### config.mk
export PLATFORM = ihp-sg13g2
export DESIGN_NAME = cam_fb_writer_flat
export DESIGN_NICKNAME = d
export VERILOG_FILES = /design/src/rtl/cam_pkg.sv /design/src/rtl/cam_fb_writer_if.sv /design/src/rtl/cam_coord_evt.sv /design/src/rtl/cam_fb_writer.sv /design/src/flat_wrapper.sv
export SDC_FILE = /design/constraint.sdc
export NUM_CORES = 1
export LEC_CHECK = 0
export ABC_CLOCK_PERIOD_IN_PS = 1600
export BUFFER_PORTS_ARGS = -buffer_cell sg13g2_buf_2
export CAP_MARGIN = 5
export CORE_ASPECT_RATIO = 0.75
export CORE_MARGIN = 25
export CORE_UTILIZATION = 35
export CTS_BUF_LIST = sg13g2_buf_4 sg13g2_buf_8
export DETAILED_ROUTE_END_ITERATION = 8
export SLEW_MARGIN = 20
export SYNTH_ARGS = -nofsm -noshare
export SYNTH_HDL_FRONTEND = slang
export SYNTH_SLANG_ARGS = --single-unit
### constraint.sdc
create_clock -name pclk -period 1.6 [get_ports pclk]
set_input_delay 0.32 -clock pclk [delete_from_list [all_inputs] [get_ports pclk]]
set_output_delay 0.32 -clock pclk [all_outputs]
set_load 0.005 [all_outputs]
### src/rtl/cam_pkg.sv
// Shared types and widths for the camera frame-buffer writer.
package cam_pkg;

  localparam int COORD_W = 10;
  localparam int PIX_W   = 8;
  localparam int CNT_W   = 8;

  typedef enum logic [1:0] {
    S_IDLE,
    S_SYNC,
    S_CAPTURE
  } fbw_state_t;

endpackage

### src/rtl/cam_fb_writer_if.sv
// Capture-stream inputs and frame-buffer write/status outputs of cam_fb_writer.
interface cam_fb_writer_if
  import cam_pkg::*;
#(
  parameter int ADDR_W = 17
);

  logic                capture_en;
  logic [COORD_W-1:0]  x_coord;
  logic [COORD_W-1:0]  y_coord;
  logic [PIX_W-1:0]    pixel_data;

  logic                fb_we;
  logic [ADDR_W-1:0]   fb_addr;
  logic [PIX_W-1:0]    fb_wdata;
  logic                fb_bank;
  logic                rd_bank;
  logic                frame_done;
  logic [CNT_W-1:0]    frame_cnt;

  modport master (
    output capture_en, x_coord, y_coord, pixel_data,
    input  fb_we, fb_addr, fb_wdata, fb_bank, rd_bank, frame_done, frame_cnt
  );

  modport slave (
    input  capture_en, x_coord, y_coord, pixel_data,
    output fb_we, fb_addr, fb_wdata, fb_bank, rd_bank, frame_done, frame_cnt
  );

endinterface

### src/rtl/cam_coord_evt.sv
// Registers the previous coordinates and derives pixel / frame-wrap events from them.
module cam_coord_evt
  import cam_pkg::*;
(
  input  logic               pclk,
  input  logic               reset,
  input  logic [COORD_W-1:0] x_coord,
  input  logic [COORD_W-1:0] y_coord,
  output logic               pix_evt,
  output logic               frame_evt,
  output logic [COORD_W-1:0] x_prev,
  output logic [COORD_W-1:0] y_prev
);

  always_ff @(posedge pclk) begin
    if (reset) begin
      x_prev <= '0;
      y_prev <= '0;
    end else begin
      x_prev <= x_coord;
      y_prev <= y_coord;
    end
  end

  always_comb begin
    pix_evt   = (x_coord == x_prev + COORD_W'(1));
    frame_evt = (y_coord == '0) && (y_prev != '0);
  end

endmodule

### src/rtl/cam_fb_writer.sv
// Ping-pong frame-buffer writer driven by inferred pixel/frame events.
// Optional CAM_FB_DOWNSAMPLE_EN: store only even columns/lines at half resolution.
module cam_fb_writer
  import cam_pkg::*;
#(
  parameter int FB_W = 320,
  parameter int FB_H = 240
) (
  input logic            pclk,
  input logic            reset,
  cam_fb_writer_if.slave bus
);

  localparam int ADDR_W = $clog2(FB_W * FB_H);

  fbw_state_t         state, state_nx;
  logic               pix_evt, frame_evt;
  logic [COORD_W-1:0] x_prev, y_prev, xs, ys;
  logic               keep, in_win, wr_en, done_nx;
  logic [ADDR_W-1:0]  addr_nx;

  logic               fb_we, fb_bank, frame_done;
  logic [ADDR_W-1:0]  fb_addr;
  logic [PIX_W-1:0]   fb_wdata;
  logic [CNT_W-1:0]   frame_cnt;

  cam_coord_evt u_evt (
    .pclk      (pclk),
    .reset     (reset),
    .x_coord   (bus.x_coord),
    .y_coord   (bus.y_coord),
    .pix_evt   (pix_evt),
    .frame_evt (frame_evt),
    .x_prev    (x_prev),
    .y_prev    (y_prev)
  );

  // The completed pixel is the one at (x_prev, y_prev); map it into the stored frame.
  always_comb begin
`ifdef CAM_FB_DOWNSAMPLE_EN
    xs   = x_prev >> 1;
    ys   = y_prev >> 1;
    keep = !x_prev[0] && !y_prev[0];
`else
    xs   = x_prev;
    ys   = y_prev;
    keep = 1'b1;
`endif
    in_win  = keep && (int'(xs) < FB_W) && (int'(ys) < FB_H);
    addr_nx = ADDR_W'(ys) * ADDR_W'(FB_W) + ADDR_W'(xs);
  end

  always_comb begin
    state_nx = state;
    wr_en    = 1'b0;
    done_nx  = 1'b0;
    unique case (state)
      S_IDLE: begin
        if (bus.capture_en) state_nx = S_SYNC;
      end
      S_SYNC: begin
        if (!bus.capture_en)  state_nx = S_IDLE;
        else if (frame_evt)   state_nx = S_CAPTURE;
      end
      S_CAPTURE: begin
        // A frame wrap takes priority over a coincident pixel event.
        if (frame_evt) begin
          done_nx = 1'b1;
          if (!bus.capture_en) state_nx = S_IDLE;
        end else if (pix_evt && in_win) begin
          wr_en = 1'b1;
        end
      end
      default: state_nx = S_IDLE;
    endcase
  end

  always_ff @(posedge pclk) begin
    if (reset) begin
      state      <= S_IDLE;
      fb_we      <= 1'b0;
      fb_addr    <= '0;
      fb_wdata   <= '0;
      fb_bank    <= 1'b0;
      frame_done <= 1'b0;
      frame_cnt  <= '0;
    end else begin
      state      <= state_nx;
      fb_we      <= wr_en;
      frame_done <= done_nx;
      if (wr_en) begin
        fb_addr  <= addr_nx;
        fb_wdata <= bus.pixel_data;
      end
      if (done_nx) begin
        fb_bank   <= ~fb_bank;
        frame_cnt <= frame_cnt + CNT_W'(1);
      end
    end
  end

  assign bus.fb_we      = fb_we;
  assign bus.fb_addr    = fb_addr;
  assign bus.fb_wdata   = fb_wdata;
  assign bus.fb_bank    = fb_bank;
  assign bus.rd_bank    = ~fb_bank;
  assign bus.frame_done = frame_done;
  assign bus.frame_cnt  = frame_cnt;

endmodule
### src/flat_wrapper.sv
// flat-port wrapper written by rule: the top's interface ports become plain ports
module cam_fb_writer_flat import cam_pkg::*;
#(
  parameter int FB_W = 320,
  parameter int FB_H = 240
)
  (pclk, reset, bus_capture_en, bus_x_coord, bus_y_coord, bus_pixel_data, bus_fb_we, bus_fb_addr, bus_fb_wdata, bus_fb_bank, bus_rd_bank, bus_frame_done, bus_frame_cnt);
  cam_fb_writer_if bus_i ();
  input logic pclk;
  input logic reset;
  input wire logic [$bits(bus_i.capture_en)-1:0] bus_capture_en;
  input wire logic [$bits(bus_i.x_coord)-1:0] bus_x_coord;
  input wire logic [$bits(bus_i.y_coord)-1:0] bus_y_coord;
  input wire logic [$bits(bus_i.pixel_data)-1:0] bus_pixel_data;
  output wire logic [$bits(bus_i.fb_we)-1:0] bus_fb_we;
  output wire logic [$bits(bus_i.fb_addr)-1:0] bus_fb_addr;
  output wire logic [$bits(bus_i.fb_wdata)-1:0] bus_fb_wdata;
  output wire logic [$bits(bus_i.fb_bank)-1:0] bus_fb_bank;
  output wire logic [$bits(bus_i.rd_bank)-1:0] bus_rd_bank;
  output wire logic [$bits(bus_i.frame_done)-1:0] bus_frame_done;
  output wire logic [$bits(bus_i.frame_cnt)-1:0] bus_frame_cnt;
  assign bus_i.capture_en = bus_capture_en;
  assign bus_i.x_coord = bus_x_coord;
  assign bus_i.y_coord = bus_y_coord;
  assign bus_i.pixel_data = bus_pixel_data;
  assign bus_fb_we = bus_i.fb_we;
  assign bus_fb_addr = bus_i.fb_addr;
  assign bus_fb_wdata = bus_i.fb_wdata;
  assign bus_fb_bank = bus_i.fb_bank;
  assign bus_rd_bank = bus_i.rd_bank;
  assign bus_frame_done = bus_i.frame_done;
  assign bus_frame_cnt = bus_i.frame_cnt;
  cam_fb_writer #(.FB_W(FB_W), .FB_H(FB_H)) u_core (.pclk(pclk), .reset(reset), .bus(bus_i));
endmodule
==> results.yml, run 1 <==
outcome:
  status: "finished with violations"
  violations: "max-fanout violations, negative setup slack"
drt:
  drtIter0Drc: 226
  wl_per_cell_um: 22.08
  via_per_inst: 5.269
  firstDrtPassIters: 4
  ant_nets: 0
  dr_total_vias: 3172
  routed_wl_mm: 13.30
  drcViolationCount: 0
cts:
  cts_inserted_buffers: 17
  path_clk_slew_ns: 0.03
  cts_root_buffer: "buf_8"
  clockBufferDepth: 2
  cts_sinks: 58
  ctsHoldBuffers: 0
  cts_tree: "done"
  clock_latency_ns: 0.23
  cts.htree.levels: 4
worst_setup_path:
  cp_max_fo: 6
  cpMaxStageDelayCell: "or3_1"
  cp-start-kind: "flip-flop"
  timing.rr.start: "u_core.u_evt.x_prev[3]"
  cp.required_ns: 1.70
  crit_buf_inv: 2
  cp.arrival_ns: 1.71
  worstSetupStartpoint: "u_core.u_evt.x_prev[3]"
  crit_family: "simple AND/OR/NAND/NOR gates"
  critPathKind: "reg -> reg"
  end_kind: "flip-flop"
  cp_slowest_stage_delay_ns: 0.19
  cp_cell_sequence: "nand4_1 -> or3_1 -> xnor2_1 -> or4_1 -> a221oi_1 -> buf_2 -> nand2_2 -> buf_8 -> mux2_1 -> and2_1"
timing:
  final-hold-violation-count: 0
  fmax_ghz: 0.6204
  grt_setup_unrepaired: "true"
  period_share_pct: 100.7
  slew-limit-headroom_pct: 91.26
  drv_fanout: 1
  skew_ns: 0.005455
  worst_slew_pin_slew_ns: 0.2191
  setup_viol: 4
  finalMaxSlewViolations: 0
  setup_ws_ns: -0.01176
  min_period_ns: 1.612
logic_synthesis:
  synth-seq-cells: 58
  post-synth-top-area-cell: "dfrbpq_1"
  yosys_most_used_dff: "dfrbpq_1"
  synth_cells: 382
  synth_area_leaders: "dfrbpq_1 46%, xnor2_1 5.6%, mux2_1 5.3%"
  avgSynthCellArea_sq_um: 16.27
  netlist_area_sq_um: 6216
  yosysSeqAreaShare_pct: 45.71
  netlist-cell-type-count: 31
  netlist.area_leader.share_pct: 45.71
  yosysWarnings: 1
die:
  row_count: 30
  start_util_pct: 35.80
  die-height_um: 165.4
  die_area_sq_um: 33730
  coreArea_sq_um: 17360
  die_x_um: 203.9
  io_pins: 68
  tap_cells: 0
power:
  total_power_mw: 3.555
  powerDensity_nw_per_um2: 430.1
  p_leak_nw: 613.4
  vdd_drop_max_mv: 4.178
layout:
  drive_above_1_share_pct: 19.10
  final_cell_mix: "81 x buf_2, 71 x buf_1, 58 x tiehi"
  fin_nets: 620
  fin_area_sq_um: 8265
  area_growth_pct: 32.95
  mostFrequentLayoutCell: "buf_2"
  antenna_cells: 0
place:
  dp_slack_ns: -0.09451
  routabilityCongestion: 0.5353
  portBuffers: 67
  postPlaceCellArea_sq_um: 7660
  place_hpwl_mm: 10.65
grt:
  track_usage_pct: 5.461
  metal3_usage_pct: 10.02
  antenna_found_initial: 0
  grt_use_metal2_pct: 12.01
  grt_max_degree: 17
  grt_pass1_vias: 3334
  grt_pass1_wl_mm: 20.82
  use_metal4_pct: 0.01351
  top_usage_layer: "Metal2"
  overflow: 0
min_path:
  worstHoldStart: "bus_y_coord[8]"
  worst_hold_path_type: "in -> reg"
job:
  cap_viol_max_count: 0
## synth_stat cells, types with 8 or more instances
library cell / count
buf_1: 21
nor2_1: 23
o21ai_1: 17
a21oi_1: 23
nor2b_1: 23
dfrbpq_1: 58
mux2_1: 18
nand4_1: 14
xor2_1: 14
xnor2_1: 24
a221oi_1: 8
nand2_1: 19
nand3_1: 22
inv_1: 14
nor3_1: 8
and2_1: 22
## power breakdown
| part | total, mW | switching, mW | internal [mW] |
|---|---|---|---|
| sequential | 2.01 | 0.0170 | 1.99 |
| combinational | 0.289 | 0.156 | 0.133 |
| clock | 1.26 | 0.458 | 0.799 |
| total | 3.55 | 0.631 | 2.92 |
## metrics by stage
step | hold slack (ns) | util, % | TNS (ns) | instances
CTS | 0.2323 | 47.11 | -1.166 | 597
floorplan | 0.2524 | - | 0 | 439
global placement | 0.2579 | 44.12 | -0.2652 | 562
finish | 0.2543 | 47.60 | -0.02089 | 602
global route | 0.2280 | 47.60 | -3.214 | 602
detailed placement | 0.2635 | 44.12 | -1.356 | 562
## routing by layer
metal / wire (um) / up-vias
Metal4: 263 / 0
Metal5: 0 / -
Metal2: 6180 / 1384
Metal3: 6851 / 49
Metal1: - / 1739
## final timing paths
check                                         endpoint  slack, ns  depth (start not counted)
worst min-delay path            u_core.u_evt.y_prev[8]       0.25                          2
worst min register to register         u_core.state[0]       0.27                          1
worst max register to register   u_core.bus.fb_addr[3]      -0.01                         10
worst max-delay path             u_core.bus.fb_addr[3]      -0.01                         10
## cell type report
type | count | area, sq um
inverters | 14 | 76.20
tie cells | 58 | 420.9
flip-flops and latches | 58 | 2850
fillers | 1032 | 9099
clock buffers | 17 | 401.0
repair buffers | 159 | 1388
multi-input cells | 281 | 3046
clock inverters | 15 | 81.65
## registers in the layout (all words and copies together) (netlist names)
name	cells
u_core.u_evt.x_prev	10
u_core.bus.fb_addr	17
u_core.bus.fb_wdata	8
u_core.bus.frame_done	1
u_core.bus.fb_bank	1
u_core.bus.frame_cnt	8
u_core.u_evt.y_prev	10
u_core.state	2
u_core.bus.fb_we	1
## what timing repair did
action / in CTS / in global routing
resized for setup: 2 / 13
setup buffers: 3 / 5
endpoints found under the setup margin: 25 / 26
pin swaps: 4 / 7
## kinds of logic (layout without fill, tap and decap cells)
| family | count (synthesis) | in the layout | synth area share [%] |
|---|---|---|---|
| AOI/OAI and AO/OA | 59 | 59 | 9.834 |
| DFF | 58 | 58 | 45.71 |
| buffers and inverters | 42 | 205 | 5.517 |
| other | 1 | 58 | 0.1168 |
| and+or+nand+nor | 166 | 166 | 24.69 |
| xor gates and xnor gates | 38 | 38 | 8.874 |
| muxes | 18 | 18 | 5.254 |
Power figures use the tool's default switching activity.
==> inputs of run 2 (changes only) <==
ABC_AREA = 1   (was not set)
==> run 2 against run 1 <==
  * The flow still finishes with violations (max-fanout violations, negative setup slack)
  * Core utilization up 2.5 points
  * Sequential power about the same
  * Flip-flop and latch count unchanged
  * Fmax down 1.1%
  * Design area down 7.2%
  * Global-route usage down 0.64 points
  * Die area down 8.1%
  * Critical path depth up 2
  * Synthesized cell count down 6.8%
  * Count of clock-buffer cells in the layout unchanged
  * Synthesized area down 11%
  * First-iteration DRC count down 68%
  * Largest power group unchanged
  * Highest routed layer unchanged
==> results.yml, run 2 <==
die:
  row_count: 28
  tap_cells: 0
  io_pins: 68
  die_area_sq_um: 30990
  start_util_pct: 36.14
  coreArea_sq_um: 15290
  die-height_um: 158.8
  die_x_um: 195.1
min_path:
  worst_hold_path_type: "in -> reg"
  hold_depth: 2
  worstHoldStart: "bus_x_coord[1]"
  min_to: "u_core.u_evt.x_prev[1]"
power:
  pwr-share-comb_pct: 6.9
  vdd_drop_max_mv: 5.011
  p_leak_nw: 513.9
  swShare_pct: 16.63
  p_clk_share_pct: 35.2
  total_power_mw: 3.457
  powerDensity_nw_per_um2: 450.8
  p_int_mw: 2.882
  p_sw_mw: 0.5747
  p_seq_share_pct: 57.9
logic_synthesis:
  synth_cells: 356
  avgSynthCellArea_sq_um: 15.52
  post-synth-top-area-cell: "dfrbpq_1"
  netlist-cell-type-count: 25
  netlist_area_sq_um: 5527
  synth-seq-cells: 58
  yosysSeqAreaShare_pct: 51.41
  yosysWarnings: 1
  synth_area_leaders: "dfrbpq_1 51%, xnor2_1 6.6%, nand2_1 5.8%"
  yosys_most_used_dff: "dfrbpq_1"
  netlist.area_leader.share_pct: 51.41
  synth_commonest_cells: "58 x dfrbpq_1, 52 x inv_1, 44 x nand2_1"
  yosys.cell_count.top_type: "dfrbpq_1"
outcome:
  status: "finished with violations"
  violations: "max-fanout violations, negative setup slack"
timing:
  setup_viol: 15
  skew_ns: 0.003676
  period_share_pct: 101.9
  drv_fanout: 1
  worst_slew_pin_slew_ns: 0.1811
  finalMaxSlewViolations: 0
  grt_setup_unrepaired: "true"
  setup_ws_ns: -0.02994
  min_period_ns: 1.630
  slew-limit-headroom_pct: 92.78
  fmax_ghz: 0.6135
  final-hold-violation-count: 0
worst_setup_path:
  timing.rr.start: "u_core.u_evt.x_prev[1]"
  cp-start-kind: "flip-flop"
  cp.arrival_ns: 1.73
  timing.rr.end: "u_core.bus.fb_wdata[6]"
  cp.required_ns: 1.70
  cp_max_fo: 6
  cp_cell_sequence: "nand3_1 -> nor2_2 -> nand4_1 -> buf_2 -> nand3b_1 -> a22oi_1 -> nand4_1 -> nor2_2 -> buf_8 -> buf_8 -> o21ai_1 -> a21oi_2"
  cpMaxStageDelayCell: "dfrbpq_2"
  critPathKind: "reg -> reg"
  crit_family: "simple AND/OR/NAND/NOR gates"
  end_kind: "flip-flop"
  crit_buf_inv: 3
  cp_slowest_stage_delay_ns: 0.18
  rr_worst_depth: 12
  r2r_slack_ns: -0.03
grt:
  track_usage_pct: 4.819
  grt_pass1_wl_mm: 17.06
  overflow: 0
  grt_pass1_vias: 2911
  antenna_found_initial: 0
  grt_max_degree: 17
drt:
  dr_total_vias: 2710
  via_per_inst: 4.713
  drtIter0Drc: 72
  ant_nets: 0
  routed_wl_mm: 10.77
  drcViolationCount: 0
  firstDrtPassIters: 4
  wl_per_cell_um: 18.73
layout:
  fin_nets: 602
  top_register: "u_core.bus.fb_addr"
  largestRegisters: "u_core.bus.fb_addr x17, u_core.u_evt.x_prev x10, u_core.u_evt.y_prev x10"
  antenna_cells: 0
  mostFrequentLayoutCell: "buf_2"
  fin_util_pct: 50.14
  area_growth_pct: 38.74
  final_cells: 575
  fin_area_sq_um: 7668
  drive_above_1_share_pct: 21.22
  largest_reg_flops: 17
  fill_cells: 928
  final_cell_mix: "72 x buf_2, 68 x buf_1, 58 x inv_1, 58 x tiehi, 54 x dfrbpq_1"
place:
  routabilityCongestion: 0.5380
  dp_slack_ns: -0.1242
  postPlaceCellArea_sq_um: 6953
  place_hpwl_mm: 8.695
  portBuffers: 67
  dp_cells: 537
cts:
  ctsHoldBuffers: 0
  clock_latency_ns: 0.22
  clockBufferDepth: 2
  cts_inserted_buffers: 17
  cts_tree: "done"
  cts_sinks: 58
  cts_root_buffer: "buf_8"
  cts.htree.levels: 4
  path_clk_slew_ns: 0.03
job:
  cap_viol_max_count: 0
run 2: cell types whose count changed after synthesis, moves of 9 or more:
cell	change
a21oi_1	+10
and2_1	-21
buf_1	-15
inv_1	+38
mux2_1	-18
nand2_1	+25
nand3_1	-15
nor2_1	+11
nor2b_1	-9
o21ai_1	+15
run 2: final cells by class:
| cell class | instances | area, sq um | share of cell area (%) |
|---|---|---|---|
| timing repair buffer | 150 | 1383 | 18.03 |
| clock buffer | 17 | 401.0 | 5.230 |
| tie | 58 | 420.9 | 5.490 |
| inverter | 53 | 301.2 | 3.928 |
| multi-input combinational | 233 | 2281 | 29.74 |
| sequential | 58 | 2849 | 37.15 |
| clock inverter | 6 | 32.66 | 0.4259 |
run 2: how the worst max path moves through the flow:
stage               slack, ns  cells past startpoint                    from                      end
finish                  -0.03                     12  u_core.u_evt.x_prev[1]   u_core.bus.fb_wdata[6]
global route            -0.18                     12  u_core.u_evt.x_prev[1]   u_core.bus.fb_wdata[0]
CTS                     -0.03                     12  u_core.u_evt.x_prev[0]   u_core.bus.fb_wdata[6]
detailed placement      -0.12                     14          bus_y_coord[4]  u_core.bus.frame_cnt[7]
global placement        -0.04                     14          bus_y_coord[5]  u_core.bus.frame_cnt[7]
floorplan                0.02                     13          bus_y_coord[5]  u_core.bus.frame_cnt[7]
run 2: metrics by stage:
stage | TNS [ns] | hold slack [ns]
after floorplan | 0 | 0.2508
after global placement | -0.07101 | 0.2637
after detailed placement | -0.8096 | 0.2717
after CTS | -0.2338 | 0.2431
after global routing | -3.585 | 0.2343
final | -0.1743 | 0.2585
run 2: metal layers:
layer | track usage [%] | vias up | wire (um)
Metal2 | 10.22 | 1128 | 5233
Metal4 | 0 | 0 | 37
Metal3 | 9.118 | 19 | 5498
Metal5 | 0 | - | 0
Metal1 | - | 1563 | -
run 2: repair_timing:
| action | in CTS | in global routing |
|---|---|---|
| endpoints found under the hold margin | 0 | 0 |
| setup buffers | 9 | 6 |
| pin swaps | 6 | 11 |
| setup endpoints to repair | 16 | 28 |
| gates resized for setup | 9 | 20 |
run 2: worst reg2reg max path, stage by stage, from the launching register on:
cell	delay [ns]
dfrbpq_2	0.18
nand3_1	0.11
nor2_2	0.08
nand4_1	0.10
buf_2	0.11
nand3b_1	0.15
a22oi_1	0.11
nand4_1	0.15
nor2_2	0.15
buf_8	0.13
buf_8	0.08
o21ai_1	0.07
a21oi_2	0.08
run 2: power groups by stage:
stage | logic (mW) | clock network (mW) | registers [mW]
final | 0.238 | 1.22 | 2.00
after global routing | 0.272 | 1.32 | 2.00
after CTS | 0.230 | 1.26 | 2.00
after detailed placement | 0.227 | 0 | 2.02
after global placement | 0.224 | 0 | 2.01
after floorplan | 0.147 | 0 | 2.02
run 2: cell families (layout without fill, tap and decap cells):
family / after synthesis / after routing / synth area share, %
compound gates: 68 / 68 / 11.29
xor+xnor: 37 / 37 / 9.718
buf+inv: 64 / 226 / 8.240
flops: 58 / 58 / 51.41
other cells: 1 / 58 / 0.1313
simple gates: 128 / 128 / 19.21
